### src/rtl/pipe_stage_reg.sv
// pipe_stage_reg: elastic valid/ready stage register; reset/flush leaves RST_VAL on out_data. Option macro: PIPE_STAGE_SKID_EN.
// Latency: 1 cycle from input fire to out_valid/out_data; full throughput with out_ready held high.
// Backpressure: skid build holds one extra payload and registers in_ready; otherwise in_ready = !out_valid || out_ready.
module pipe_stage_reg #(
    parameter int unsigned      WIDTH   = 128,
    parameter logic [WIDTH-1:0] RST_VAL = {WIDTH{1'b0}}
) (
    input  logic             clk,
    input  logic             rst,
    input  logic             flush,
    input  logic             in_valid,
    output logic             in_ready,
    input  logic [WIDTH-1:0] in_data,
    output logic             out_valid,
    input  logic             out_ready,
    output logic [WIDTH-1:0] out_data,
    output logic [1:0]       level
);

    logic             in_fire;
    logic             out_fire;
    logic [WIDTH-1:0] main_q;

    assign in_fire  = in_valid && in_ready;
    assign out_fire = out_valid && out_ready;

`ifdef PIPE_STAGE_SKID_EN
    typedef enum logic [1:0] {
        EMPTY = 2'd0,
        BUSY  = 2'd1,
        FULL  = 2'd2
    } state_t;

    state_t           state_q;
    state_t           state_d;
    logic             in_ready_q;
    logic [WIDTH-1:0] skid_q;

    // in_ready comes straight from a flop so the stall path stops here.
    always_ff @(posedge clk) begin
        if (rst || flush) begin
            state_q    <= EMPTY;
            in_ready_q <= 1'b1;
        end else begin
            state_q    <= state_d;
            in_ready_q <= (state_d != FULL);
        end
    end

    always_comb begin
        state_d = state_q;
        case (state_q)
            EMPTY: if (in_fire) state_d = BUSY;
            BUSY: begin
                if (in_fire && !out_fire)      state_d = FULL;
                else if (!in_fire && out_fire) state_d = EMPTY;
            end
            FULL:    if (out_fire) state_d = BUSY;
            default: state_d = EMPTY;
        endcase
    end

    always_comb begin
        out_valid = (state_q != EMPTY);
        in_ready  = in_ready_q;
        level     = (state_q == FULL) ? 2'd2 :
                    (state_q == BUSY) ? 2'd1 : 2'd0;
    end

    // main always feeds out_data; skid only catches the payload taken while out_ready was low.
    always_ff @(posedge clk) begin
        if (rst || flush) begin
            main_q <= RST_VAL;
            skid_q <= RST_VAL;
        end else begin
            if (in_fire && ((state_q == EMPTY) || out_fire))
                main_q <= in_data;
            else if ((state_q == FULL) && out_fire)
                main_q <= skid_q;
            if (in_fire && (state_q == BUSY) && !out_fire)
                skid_q <= in_data;
        end
    end
`else
    logic busy_q;
    logic busy_d;

    always_ff @(posedge clk) begin
        if (rst || flush) busy_q <= 1'b0;
        else              busy_q <= busy_d;
    end

    always_comb begin
        busy_d = busy_q;
        if (in_fire)       busy_d = 1'b1;
        else if (out_fire) busy_d = 1'b0;
    end

    always_comb begin
        out_valid = busy_q;
        in_ready  = !busy_q || out_ready;
        level     = {1'b0, busy_q};
    end

    always_ff @(posedge clk) begin
        if (rst || flush) main_q <= RST_VAL;
        else if (in_fire) main_q <= in_data;
    end
`endif

    assign out_data = main_q;

endmodule

### config.mk
export PLATFORM = asap7
export DESIGN_NAME = pipe_stage_reg
export DESIGN_NICKNAME = d
export VERILOG_FILES = /design/src/rtl/pipe_stage_reg.sv
export SDC_FILE = /design/constraint.sdc
export NUM_CORES = 1
export LEC_CHECK = 0
export BUFFER_PORTS_ARGS = -buffer_cell BUFx4_ASAP7_75t_R
export CORE_UTILIZATION = 45
export CORNER = TC
export CTS_BUF_LIST = BUFx8_ASAP7_75t_R
export DETAILED_ROUTE_END_ITERATION = 6
export PLACE_DENSITY = 0.79
export SKIP_CTS_REPAIR_TIMING = 1
export SLEW_MARGIN = 20
export SYNTH_ARGS = -nofsm -noshare
export SYNTH_HDL_FRONTEND = slang
export SYNTH_SLANG_ARGS = --single-unit
### constraint.sdc
# times in ps, capacitances in fF
create_clock -name clk -period 200 [get_ports clk]
set_clock_uncertainty 20 [all_clocks]
set_input_delay 10 -clock clk [delete_from_list [all_inputs] [get_ports clk]]
set_output_delay 10 -clock clk [all_outputs]
set_load 1 [all_outputs]
Word-level counts from Yosys, hierarchy flattened

Index checks and enable logic that the tools add are counted.

Register bits: 129
Bits in latches: 0
Bits in writable memories: 0
Bits in read-only memories: 0
Bits of input ports: 133
Output and inout bits: 132
Logic and storage cells: 10
Memories kept: 0

Add/sub/neg operators: 0
Multiply operators: 0
Div/mod/pow operators: 0
Order comparisons: 0
Equal/unequal tests: 0
Shift-type cells: 0
Muxes and demuxes: 2
Bitwise operators: 0
Reduce and logical (&&, ||, !) cells: 6

Operators with widths:

| kind               | count |
|---|---|
| logical AND 1 bit  | 2 |
| logical OR 1 bit   | 2 |
| 2-to-1 mux 1 bit   | 2 |
| nonzero test 2 bit | 1 |
| logical NOT 1 bit  | 1 |

Depth between registers and ports, before layout

Gate-level depths: netlist of the first run.

Depth in word-level cells: 4
Depth in mapped cells: 5

Least setup slack after synthesis of the first run

No wires, ideal clock.

Kind: register -> register
Start: reg busy_q (netlist: out_valid)
End: reg main_q[0] (netlist: out_data[0])
Library setup time: 20.1 ps
Arrival: 181.5 ps
Required time: 159.9 ps
Path slack: -21.6 ps
Stages on the path, launching flop included: 5
Path buffers: 2
Clock period less this slack: 221.6 ps
Cell sequence: DFFHQNx1 -> OAI21x1 -> BUFx6f -> BUFx2 -> OA211x2

Longest elaborated chain between the ends: 3

Ends and longest elaborated chain:

| element                | RTL line | source |
|---|---|---|
| from (decl)            | 85       | `logic busy_q;` |
| from (signal assigned) | 90       | `else busy_q <= busy_d;` |
| logical NOT 1 bit      | 101      | `in_ready = !busy_q \|\| out_ready;` |
| logical OR 1 bit       | 101      |  |
| logical AND 1 bit      | 24       | `assign in_fire = in_valid && in_ready;` |
| to (signal assigned)   | 107      | `else if (in_fire) main_q <= in_data;` |
| to (decl)              | 22       | `logic [WIDTH-1:0] main_q;` |

Every way passes these cells.
A chain may end at the register's enable or synchronous reset.

Worst setup path after layout of the first run

Start: reg busy_q (netlist: out_valid)
End: reg main_q[43] (netlist: out_data[43])

Same word-level chain as after synthesis.

==> summary.md, run 1 <==
| Metric | Value |
|---|---|
| Status | complete, but fails checks |
| Failing checks | negative hold slack, negative setup slack |
| Crit Reg-Reg Startpoint | out_valid$_SDFFE_PP0P_ |
| Initial core utilization | 0.462 |
| DRC | 0 |
| Mapped cell area | 76.0 um^2 |
| Syn. warnings | 1 |
| Core area | 164 um^2 |
| Final WL | 2.08 mm |
| Setup WS pre-CTS | -21.3 ps |
| Mapped Avg Cell Area | 0.134 um^2 |
| CP endpoint kind | flip-flop |
| Root Buffer | BUFx8 |
| Die Wd | 15.0 um |
| P&R area growth vs syn | 61.7% |
| Largest net degree at the start of global routing | 71 |
| Mapped Cells | 565 |
| Via density | 6.01 |
| Max-capacitance violation count | 0 |
| # fillers | 664 |
| Maximum vdd ir drop | 0.00639 V |
| Hold Violations, Final | 36 |
| Clock tree buffer depth | 2 |
| ANT cells | 0 |
| Row count | 47 |
| Final Max Tran Viols | 0 |
| Worst Path Required | 233 ps |
| Worst-path fanout max | 20 |
| First drt pass iteration count | 4 |
| Final ANT Viol Nets | 0 |
| Clock Latency Late Sink | 60 ps |
| Placed instance area | 103 um^2 |
| Gr ovfl total | 0 |
| Clk sinks | 129 |
| Tcrit/Tclk final | 1.13 |
| R2R setup slack | -26 ps |
| Final setup TNS | -2633 ps |
| Fin area | 123 um^2 |
| Layout net count | 1154 |
| Worst Slack Setup Final | -25.7 ps |
| RSZ-0062 raised after global routing | true |
| Die Y | 15.0 um |
| WHS | -31.2 ps |
| Worst slew pin tran | 116 ps |
| PortBufs | 263 |
| Relative slew slack | 0.637 |
| Synth cell types | 14 |
| Share of the synthesized area in the top cell type | 0.495 |
| CP startpoint | out_valid$_SDFFE_PP0P_ |
| DRT iter0 DRCs | 121 |
| Maximum clock rate | 4430 MHz |
| Worst reg2reg path endpoint | out_data[43]$_SDFFE_PP0P_ |
| Power density over the cells | 15300 mW/mm^2 |
| Routed WL per cell | 1.84 um |
| Die Area | 225 um^2 |
| Placer Congestion | 0.580 |
| Seq/Total Area, Yosys | 0.495 |
| Yosys reg bits | 129 |
| Min-delay worst type | input pin to flip-flop |
| Leakage power | 0.124 uW |
| Cell taking the most area after synthesis | DFFHQNx1 |
| Register Area | 37.6 um^2 |
| Number of global-route vias before repair | 5797 |
| Util after Layout | 0.747 |
| WS Path Type | flip-flop to flip-flop |
| Final Critical Period | 226 ps |
| Share of cells above drive strength 1 | 0.634 |
| Clock-pin slew on the worst setup and hold paths | 15 ps |
| R2R cell count | 5 |
| CTS Buf Count | 17 |
| H-tree Lvls | 4 |
| CTS tree | done |
| Setup crit end | out_data[43]$_SDFFE_PP0P_ |
| Multi-input logic area | 27.4 um^2 |
| DR vias | 6778 |
| DP HPWL | 1.39 mm |
| # setup viols final | 130 |
| Global-route wire length before repair | 2.75 mm |
| Crit path arrival time | 258 ps |
| Net count after synthesis | 698 |
| CP Launch Type | flip-flop |
| Synth top area cells | DFFHQNx1 50%, OA211x2 20%, NAND2x1 15%, INVx1 7.5%, BUFx12f 4.8% |
| I/O pins | 265 |
| GRT Total Usage | 0.0955 |
[placed cells by master (no fill, tap or decap), types with 2 or more instances in the layout]
cell type / count
BUFx2: 189
BUFx4f: 2
BUFx8: 22
OA21x2: 2
NAND2x2: 12
BUFx12f: 6
BUFx3: 12
BUFx6f: 10
OA211x2: 127
BUFx4: 262
INVx4: 3
INVx1: 130
INVx2: 4
DFFHQNx1: 129
NAND2x1: 115
INVx3: 3
[power breakdown]
| group | leakage, uW | switching [uW] | total, uW | internal (uW) |
|---|---|---|---|---|
| registers | 0.0288 | 25.4 | 833 | 807 |
| logic | 0.0891 | 130 | 362 | 232 |
| clock network | 0.00597 | 292 | 679 | 387 |
[cells by family after synthesis]
group,Yosys count,synth area share
buf+inv,174,0.154
simple gates,131,0.151
flops,129,0.495
compound gates,130,0.199
other cells,1,0.000576
[critical path: stages, from the launching register on]
cell	delay [ps]
DFFHQNx1	57
OAI21x1	29
BUFx3	35
BUFx12f	25
NAND2x1	11
OA211x2	36
[per-layer routing]
metal	GRT usage	up-vias	wire length, um
M1	-	2700	-
M2	0.182	3457	672
M4	0.0610	164	225
M7	0	-	0
M6	0	0	0
M3	0.177	455	1050
M5	0.0529	2	128
[area by class of cell]
cell class                      instances  area share
Clock buffer                           22      0.0313
Clock inverter                         10     0.00570
Inverter                              130      0.0464
Multi-Input combinational cell        261       0.223
Sequential cell                       129       0.306
Tap cell                               94      0.0223
Tie cell                                1    0.000356
Timing Repair Buffer                  481       0.365
[worst min-delay path by stage]
stage,start,endpoint,slack (ps),cells after the start
CTS,in_valid,out_valid$_SDFFE_PP0P_,-39,2
detailed placement,in_valid,out_valid$_SDFFE_PP0P_,28,2
finish,in_data[110],out_data[110]$_SDFFE_PP0P_,-31,2
global placement,in_valid,out_valid$_SDFFE_PP0P_,28,2
floorplan,in_valid,out_valid$_SDFFE_PP0P_,0.9,1
global route,in_data[21],out_data[21]$_SDFFE_PP0P_,-34,2
[Yosys cell counts (all sizes together)]
cell / n
INV: 130
DFFHQN: 129
NAND2: 127
OA211: 127
BUF: 44
NOR2: 2
OA21: 2
AND2: 1
AND3: 1
OAI21: 1
TIELO: 1
[sequential cells by signal, indices dropped and copies added (netlist names)]
register	flops
out_valid	1
out_data	128
[per-stage QoR]
step                cells  total power [uW]
floorplan             565              1020
global placement      897              1140
detailed placement    897              1140
CTS                   929              1800
global route         1128              1920
finish               1128              1870
Note: power is estimated with default switching activity, not from simulation.
==> run 2, diff against run 1 <==
--- a/config.mk
+++ b/config.mk
@@ -5,12 +5,12 @@
 export SDC_FILE = /design/constraint.sdc
 export NUM_CORES = 1
 export LEC_CHECK = 0
-export BUFFER_PORTS_ARGS = -buffer_cell BUFx4_ASAP7_75t_R
-export CORE_UTILIZATION = 45
+export CORE_UTILIZATION = 50
 export CORNER = TC
 export CTS_BUF_LIST = BUFx8_ASAP7_75t_R
 export DETAILED_ROUTE_END_ITERATION = 6
-export PLACE_DENSITY = 0.79
+export DONT_BUFFER_PORTS = 1
+export PLACE_DENSITY = 0.7
 export SKIP_CTS_REPAIR_TIMING = 1
 export SLEW_MARGIN = 20
 export SYNTH_ARGS = -nofsm -noshare
==> run 2 against run 1 <==
  * The flow still finishes with violations (negative hold slack, negative setup slack)
  * Cell area fell by 26%
  * Sequential share of layout area rose by 11 points
  * Largest cell class is now flip-flops and latches
  * Maximum frequency grew 0.86%
  * Register-to-register slack gained 2 ps
  * Global-route usage down 0.71 points
  * First-iteration DRC count is 46% higher
  * Power decreased by 9.4%
  * Critical path depth is the same
  * Count of clock-buffer cells in the layout unchanged
==> summary.md, run 2 (synthesized netlist as in run 1, its figures left out) <==
| Metric | Value |
|---|---|
| Status | complete, but fails checks |
| Failing checks | negative hold slack, negative setup slack |
| R2R setup slack | -24 ps |
| Row count | 45 |
| Leading cell types in the layout, fill and taps excluded | 134 x BUFx2, 132 x INVx1, 129 x DFFHQNx1 |
| Maximum clock rate | 4470 MHz |
| Worst reg2reg path endpoint | out_data[41]$_SDFFE_PP0P_ |
| Min-delay worst type | input pin to flip-flop |
| Final Critical Period | 224 ps |
| Core area | 149 um^2 |
| WP buf/inv | 2 |
| Clk sinks | 129 |
| Largest register FFs | 128 |
| R2R cell count | 5 |
| Leakage power | 0.0783 uW |
| H-tree Lvls | 4 |
| Largest net degree at the start of global routing | 67 |
| ANT cells | 0 |
| Power density over the cells | 18600 mW/mm^2 |
| Routed WL per cell | 2.06 um |
| WHS | -39.6 ps |
| Multi-input logic area | 27.5 um^2 |
| Max incr delay on CP | 56 ps |
| Wire length on M3 | 734 um |
| Top Layer Used | M5 |
| Final Max Tran Viols | 0 |
| Initial core utilization | 0.510 |
| PortBufs | 0 |
| DRT iter0 DRCs | 177 |
| Setup WS pre-CTS | -21.9 ps |
| Crit Reg-Reg Startpoint | out_valid$_SDFFE_PP0P_ |
| CP Launch Type | flip-flop |
| Worst-path fanout max | 17 |
| Share of cells above drive strength 1 | 0.465 |
| CP cell instances | OAI21x1, BUFx6f, BUFx6f, NAND2x1, OA211x2 |
| Layout net count | 830 |
| CP startpoint | out_valid$_SDFFE_PP0P_ |
| Gr ovfl total | 0 |
| CTS tree | done |
| CP endpoint kind | flip-flop |
| CP max-delay cell | DFFHQNx1 |
| First drt pass iteration count | 3 |
| DR WL M4 | 213 um |
| DRC | 0 |
| Register Area | 37.6 um^2 |
| Pwr Total | 1700 uW |
| # setup viols final | 128 |
| Placer Congestion | 0.569 |
| Tcrit/Tclk final | 1.12 |
| Worst slew pin tran | 95.6 ps |
| WS Path Type | flip-flop to flip-flop |
| DP HPWL | 1.15 mm |
| Number of global-route vias before repair | 4601 |
| Relative slew slack | 0.701 |
| GRT Total Usage | 0.0884 |
| Root Buffer | BUFx8 |
| Setup crit end | out_data[41]$_SDFFE_PP0P_ |
| Worst Path Required | 234 ps |
| P&R area growth vs syn | 20.1% |
| Clock-pin slew on the worst setup and hold paths | 15 ps |
| Die Y | 14.3 um |
| Placed Cells | 634 |
| # fillers | 678 |
| DR vias | 5332 |
| Maximum vdd ir drop | 0.00666 V |
| RSZ-0062 raised after global routing | true |
| Via density | 6.68 |
| I/O pins | 265 |
| Global-route wire length before repair | 2.32 mm |
| Clock tree buffer depth | 2 |
| M2 WL | 554 um |
| Final ANT Viol Nets | 0 |
| CTS Buf Count | 17 |
| Crit path depth | 5 |
| Clock Latency Late Sink | 60 ps |
| Top delay family on crit path | buffers and inverters |
| CP most frequent cell | BUFx6f |
| Max-capacitance violation count | 0 |
| Final setup TNS | -2008 ps |
| Final WL | 1.64 mm |
| Commonest non-fill, non-tap cell in the layout | BUFx2 |
| Die Wd | 14.3 um |
| Die Area | 205 um^2 |
| Crit path arrival time | 258 ps |
| Worst Slack Setup Final | -23.8 ps |
| Non-Filler Instances | 798 |
| Hold Violations, Final | 129 |
run 2: changes by cell type in the layout (fill, tap and decap cells not counted), sizes merged:
cell,change
INV,-2
BUF,-324
run 2: worst min path at each step:
stage	start	slack [ps]	cells past startpoint	endpoint
5_1_grt	in_data[37]	-44	2	out_data[37]$_SDFFE_PP0P_
3_3_place_gp	in_valid	2	1	out_valid$_SDFFE_PP0P_
4_1_cts	in_valid	-65	1	out_valid$_SDFFE_PP0P_
3_5_place_dp	in_valid	2	1	out_valid$_SDFFE_PP0P_
2_1_floorplan	in_valid	0.9	1	out_valid$_SDFFE_PP0P_
6_report	in_data[10]	-40	2	out_data[10]$_SDFFE_PP0P_
run 2: area by class of cell:
type,count,share of cell area
clock buffers,22,0.0422
tie cells,1,0.000479
multi-input cells,261,0.301
well taps,90,0.0288
repair buffers,157,0.148
flip-flops and latches,129,0.412
inverters,130,0.0625
clock inverters,8,0.00511
run 2: power by group:
group | internal, uW | switching (uW) | leakage (uW)
Sequential | 808 | 26.1 | 0.0288
Clock | 380 | 270 | 0.00566
Combinational | 112 | 101 | 0.0438
run 2: metrics by stage:
step / instance area, um^2 / utilization
finish: 91.2 / 0.613
global route: 91.2 / 0.613
CTS: 81.1 / 0.545
detailed placement: 76.8 / 0.516
global placement: 76.8 / 0.516
floorplan: 76.8 / -
run 2: routing by layer:
layer | global-route usage | vias to the layer above
M2 | 0.173 | 2679
M4 | 0.0646 | 154
M3 | 0.144 | 449
M6 | 0 | 0
M5 | 0.0624 | 0
M1 | - | 2050
M7 | 0 | -
==> run 3, diff against run 2 <==
--- a/config.mk
+++ b/config.mk
@@ -5,6 +5,7 @@
 export SDC_FILE = /design/constraint.sdc
 export NUM_CORES = 1
 export LEC_CHECK = 0
+export ABC_AREA = 1
 export CORE_UTILIZATION = 50
 export CORNER = TC
 export CTS_BUF_LIST = BUFx8_ASAP7_75t_R
==> run 3 against run 2 <==
  * The run still ends with negative hold slack, negative setup slack unresolved
  * Utilization up 1.1 points
  * Count of clock-buffer cells in the layout down 5
  * Cell area rose by 15%
  * Power is 4.3% higher
  * Largest cell class is now multi-input gates
  * Highest routed layer unchanged
==> summary.md, run 3 <==
| Metric | Value |
|---|---|
| Mapped Avg Cell Area | 0.124 um^2 |
| Seq/Total Area, Yosys | 0.439 |
| Leakage power | 0.0864 uW |
| Worst slew pin tran | 96.8 ps |
| CP Launch Type | flip-flop |
| Net count after synthesis | 826 |
| RSZ-0062 raised after global routing | true |
| M3 GRT Util | 0.150 |
| Root Buffer | BUFx8 |
| GRT Total Usage | 0.0879 |
| Clock tree buffer depth | 2 |
| Largest net degree at the start of global routing | 48 |
| Initial core utilization | 0.508 |
| Hold EP | out_data[111]$_SDFFE_PP0P_ |
| M4 usage | 0.0612 |
| Hold Violations, Final | 129 |
| Share of the synthesized area in the top cell type | 0.439 |
| CTS Buf Count | 17 |
| H-tree Lvls | 4 |
| # setup viols final | 121 |
| Clock-pin slew on the worst setup and hold paths | 17 ps |
| I/O pins | 265 |
| Clk sinks | 129 |
| WHS | -50.5 ps |
| Syn. warnings | 1 |
| Crit Reg-Reg Startpoint | out_valid$_SDFFE_PP0P_ |
| Status | complete, but fails checks |
| Synth cell types | 12 |
| First drt pass iteration count | 3 |
| Maximum clock rate | 4520 MHz |
| Power density over the cells | 16800 mW/mm^2 |
| WS Path Type | flip-flop to flip-flop |
| DR vias | 5829 |
| Die Area | 228 um^2 |
| Layout net count | 987 |
| Mapped cell area | 85.6 um^2 |
| P&R area growth vs syn | 22.9% |
| Largest register FFs | 128 |
| Global-route wire length before repair | 2.52 mm |
| Min-delay worst type | input pin to flip-flop |
| Yosys reg bits | 129 |
| Final Critical Period | 221 ps |
| Gr ovfl total | 0 |
| Clock Latency Late Sink | 61 ps |
| DRT iter0 DRCs | 128 |
| Most used routing layer | M2 |
| DRC | 0 |
| Worst reg2reg path endpoint | out_data[62]$_SDFFE_PP0P_ |
| Fin area | 105 um^2 |
| Top FF cell, synth | DFFHQNx1 |
| Row count | 48 |
| R2R setup slack | -21 ps |
| Non-Filler Instances | 963 |
| Synth async-reset ratio | 0 |
| Placer Congestion | 0.561 |
| Multi-input logic area | 38.8 um^2 |
| R2R cell count | 5 |
| Commonest non-fill, non-tap cell in the layout | BUFx2 |
| Most common cell in the netlist | INVx1 |
| Hold_sp | in_data[111] |
| CP endpoint kind | flip-flop |
| Leading cell types in the layout, fill and taps excluded | 161 x BUFx2, 131 x INVx1, 130 x OAI21x1 |
| Register Area | 37.6 um^2 |
| Tcrit/Tclk final | 1.11 |
| Synth top area cells | DFFHQNx1 44%, OAI21x1 18%, NOR2x1 13%, AND2x2 13%, INVx1 6.7% |
| Worst Slack Setup Final | -21.2 ps |
| Worst Path Required | 229 ps |
| Core area | 169 um^2 |
| PortBufs | 0 |
| Final WL | 1.81 mm |
| Final Max Tran Viols | 0 |
| Number of global-route vias before repair | 5064 |
| Worst-path fanout max | 34 |
| Placed Cells | 767 |
| Crit path arrival time | 250 ps |
| Maximum vdd ir drop | 0.00544 V |
| Hold Path Stages | 3 |
| Max-capacitance violation count | 0 |
| Synth cell count leaders | 131 x INVx1, 130 x NOR2x1, 130 x OAI21x1, 129 x DFFHQNx1, 128 x AND2x2 |
| Routed WL per cell | 1.88 um |
| CTS tree | done |
| # fillers | 769 |
| Share of cells above drive strength 1 | 0.401 |
| Final ANT Viol Nets | 0 |
| Die Y | 15.1 um |
| M2 Track Usage GR | 0.179 |
| Failing checks | negative hold slack, negative setup slack |
| DP HPWL | 1.30 mm |
| Die Wd | 15.1 um |
| Final setup TNS | -1201 ps |
| Via density | 6.05 |
| Placed instance area | 87.7 um^2 |
| ANT cells | 0 |
| Util after Layout | 0.624 |
| Mapped Cells | 693 |
| Cell taking the most area after synthesis | DFFHQNx1 |
| Relative slew slack | 0.698 |
[run 3: through the flow]
stage               power, uW  worst slack, ps
finish                   1770            -21.2
detailed placement       1090            -17.0
CTS                      1700            -15.4
floorplan                1080            -8.33
global route             1820            -24.8
global placement         1080            -14.3
[run 3: worst max path at each step]
stage | from | to | slack, ps | cells past startpoint
global route | out_valid$_SDFFE_PP0P_ | out_data[62]$_SDFFE_PP0P_ | -25 | 5
detailed placement | out_valid$_SDFFE_PP0P_ | out_data[54]$_SDFFE_PP0P_ | -17 | 5
floorplan | out_valid$_SDFFE_PP0P_ | out_data[1]$_SDFFE_PP0P_ | -8 | 5
global placement | out_valid$_SDFFE_PP0P_ | out_data[52]$_SDFFE_PP0P_ | -14 | 5
finish | out_valid$_SDFFE_PP0P_ | out_data[62]$_SDFFE_PP0P_ | -21 | 5
CTS | out_valid$_SDFFE_PP0P_ | out_data[52]$_SDFFE_PP0P_ | -15 | 5
[run 3: cells by family (layout without fill, tap and decap cells)]
| kind of cell | Yosys count | count (layout) | synth area share |
|---|---|---|---|
| compound gates | 130 | 130 | 0.177 |
| buf+inv | 175 | 349 | 0.120 |
| flops | 129 | 129 | 0.439 |
| other cells | 1 | 1 | 0.000511 |
| simple gates | 258 | 258 | 0.264 |
[run 3: where the power goes]
part	leakage [uW]	internal, uW	switching, uW	total, uW
clock network	0.00531	317	313	630
registers	0.0288	807	19.7	827
logic	0.0523	154	159	313
total	0.0864	1280	492	1770
[run 3: layout make-up]
cell class | instances | area share
tie cells | 1 | 0.000416
clock buffers | 17 | 0.0283
well taps | 96 | 0.0266
multi-input cells | 388 | 0.369
inverters | 131 | 0.0546
flip-flops and latches | 129 | 0.357
repair buffers | 186 | 0.153
clock inverters | 15 | 0.0109
[run 3: worst max-delay path, cell delays in order, from the launching register on]
cell      delay, ps
DFFHQNx1         58
OAI21x1          18
BUFx6f           26
BUFx24           32
AND2x2           31
NOR2x1           11
[run 3: metal layers]
metal  vias to the layer above  wire (um)
M2                        2913        645
M7                           -          0
M5                           0        134
M3                         401        806
M1                        2365          -
M6                           0          0
M4                         150        224
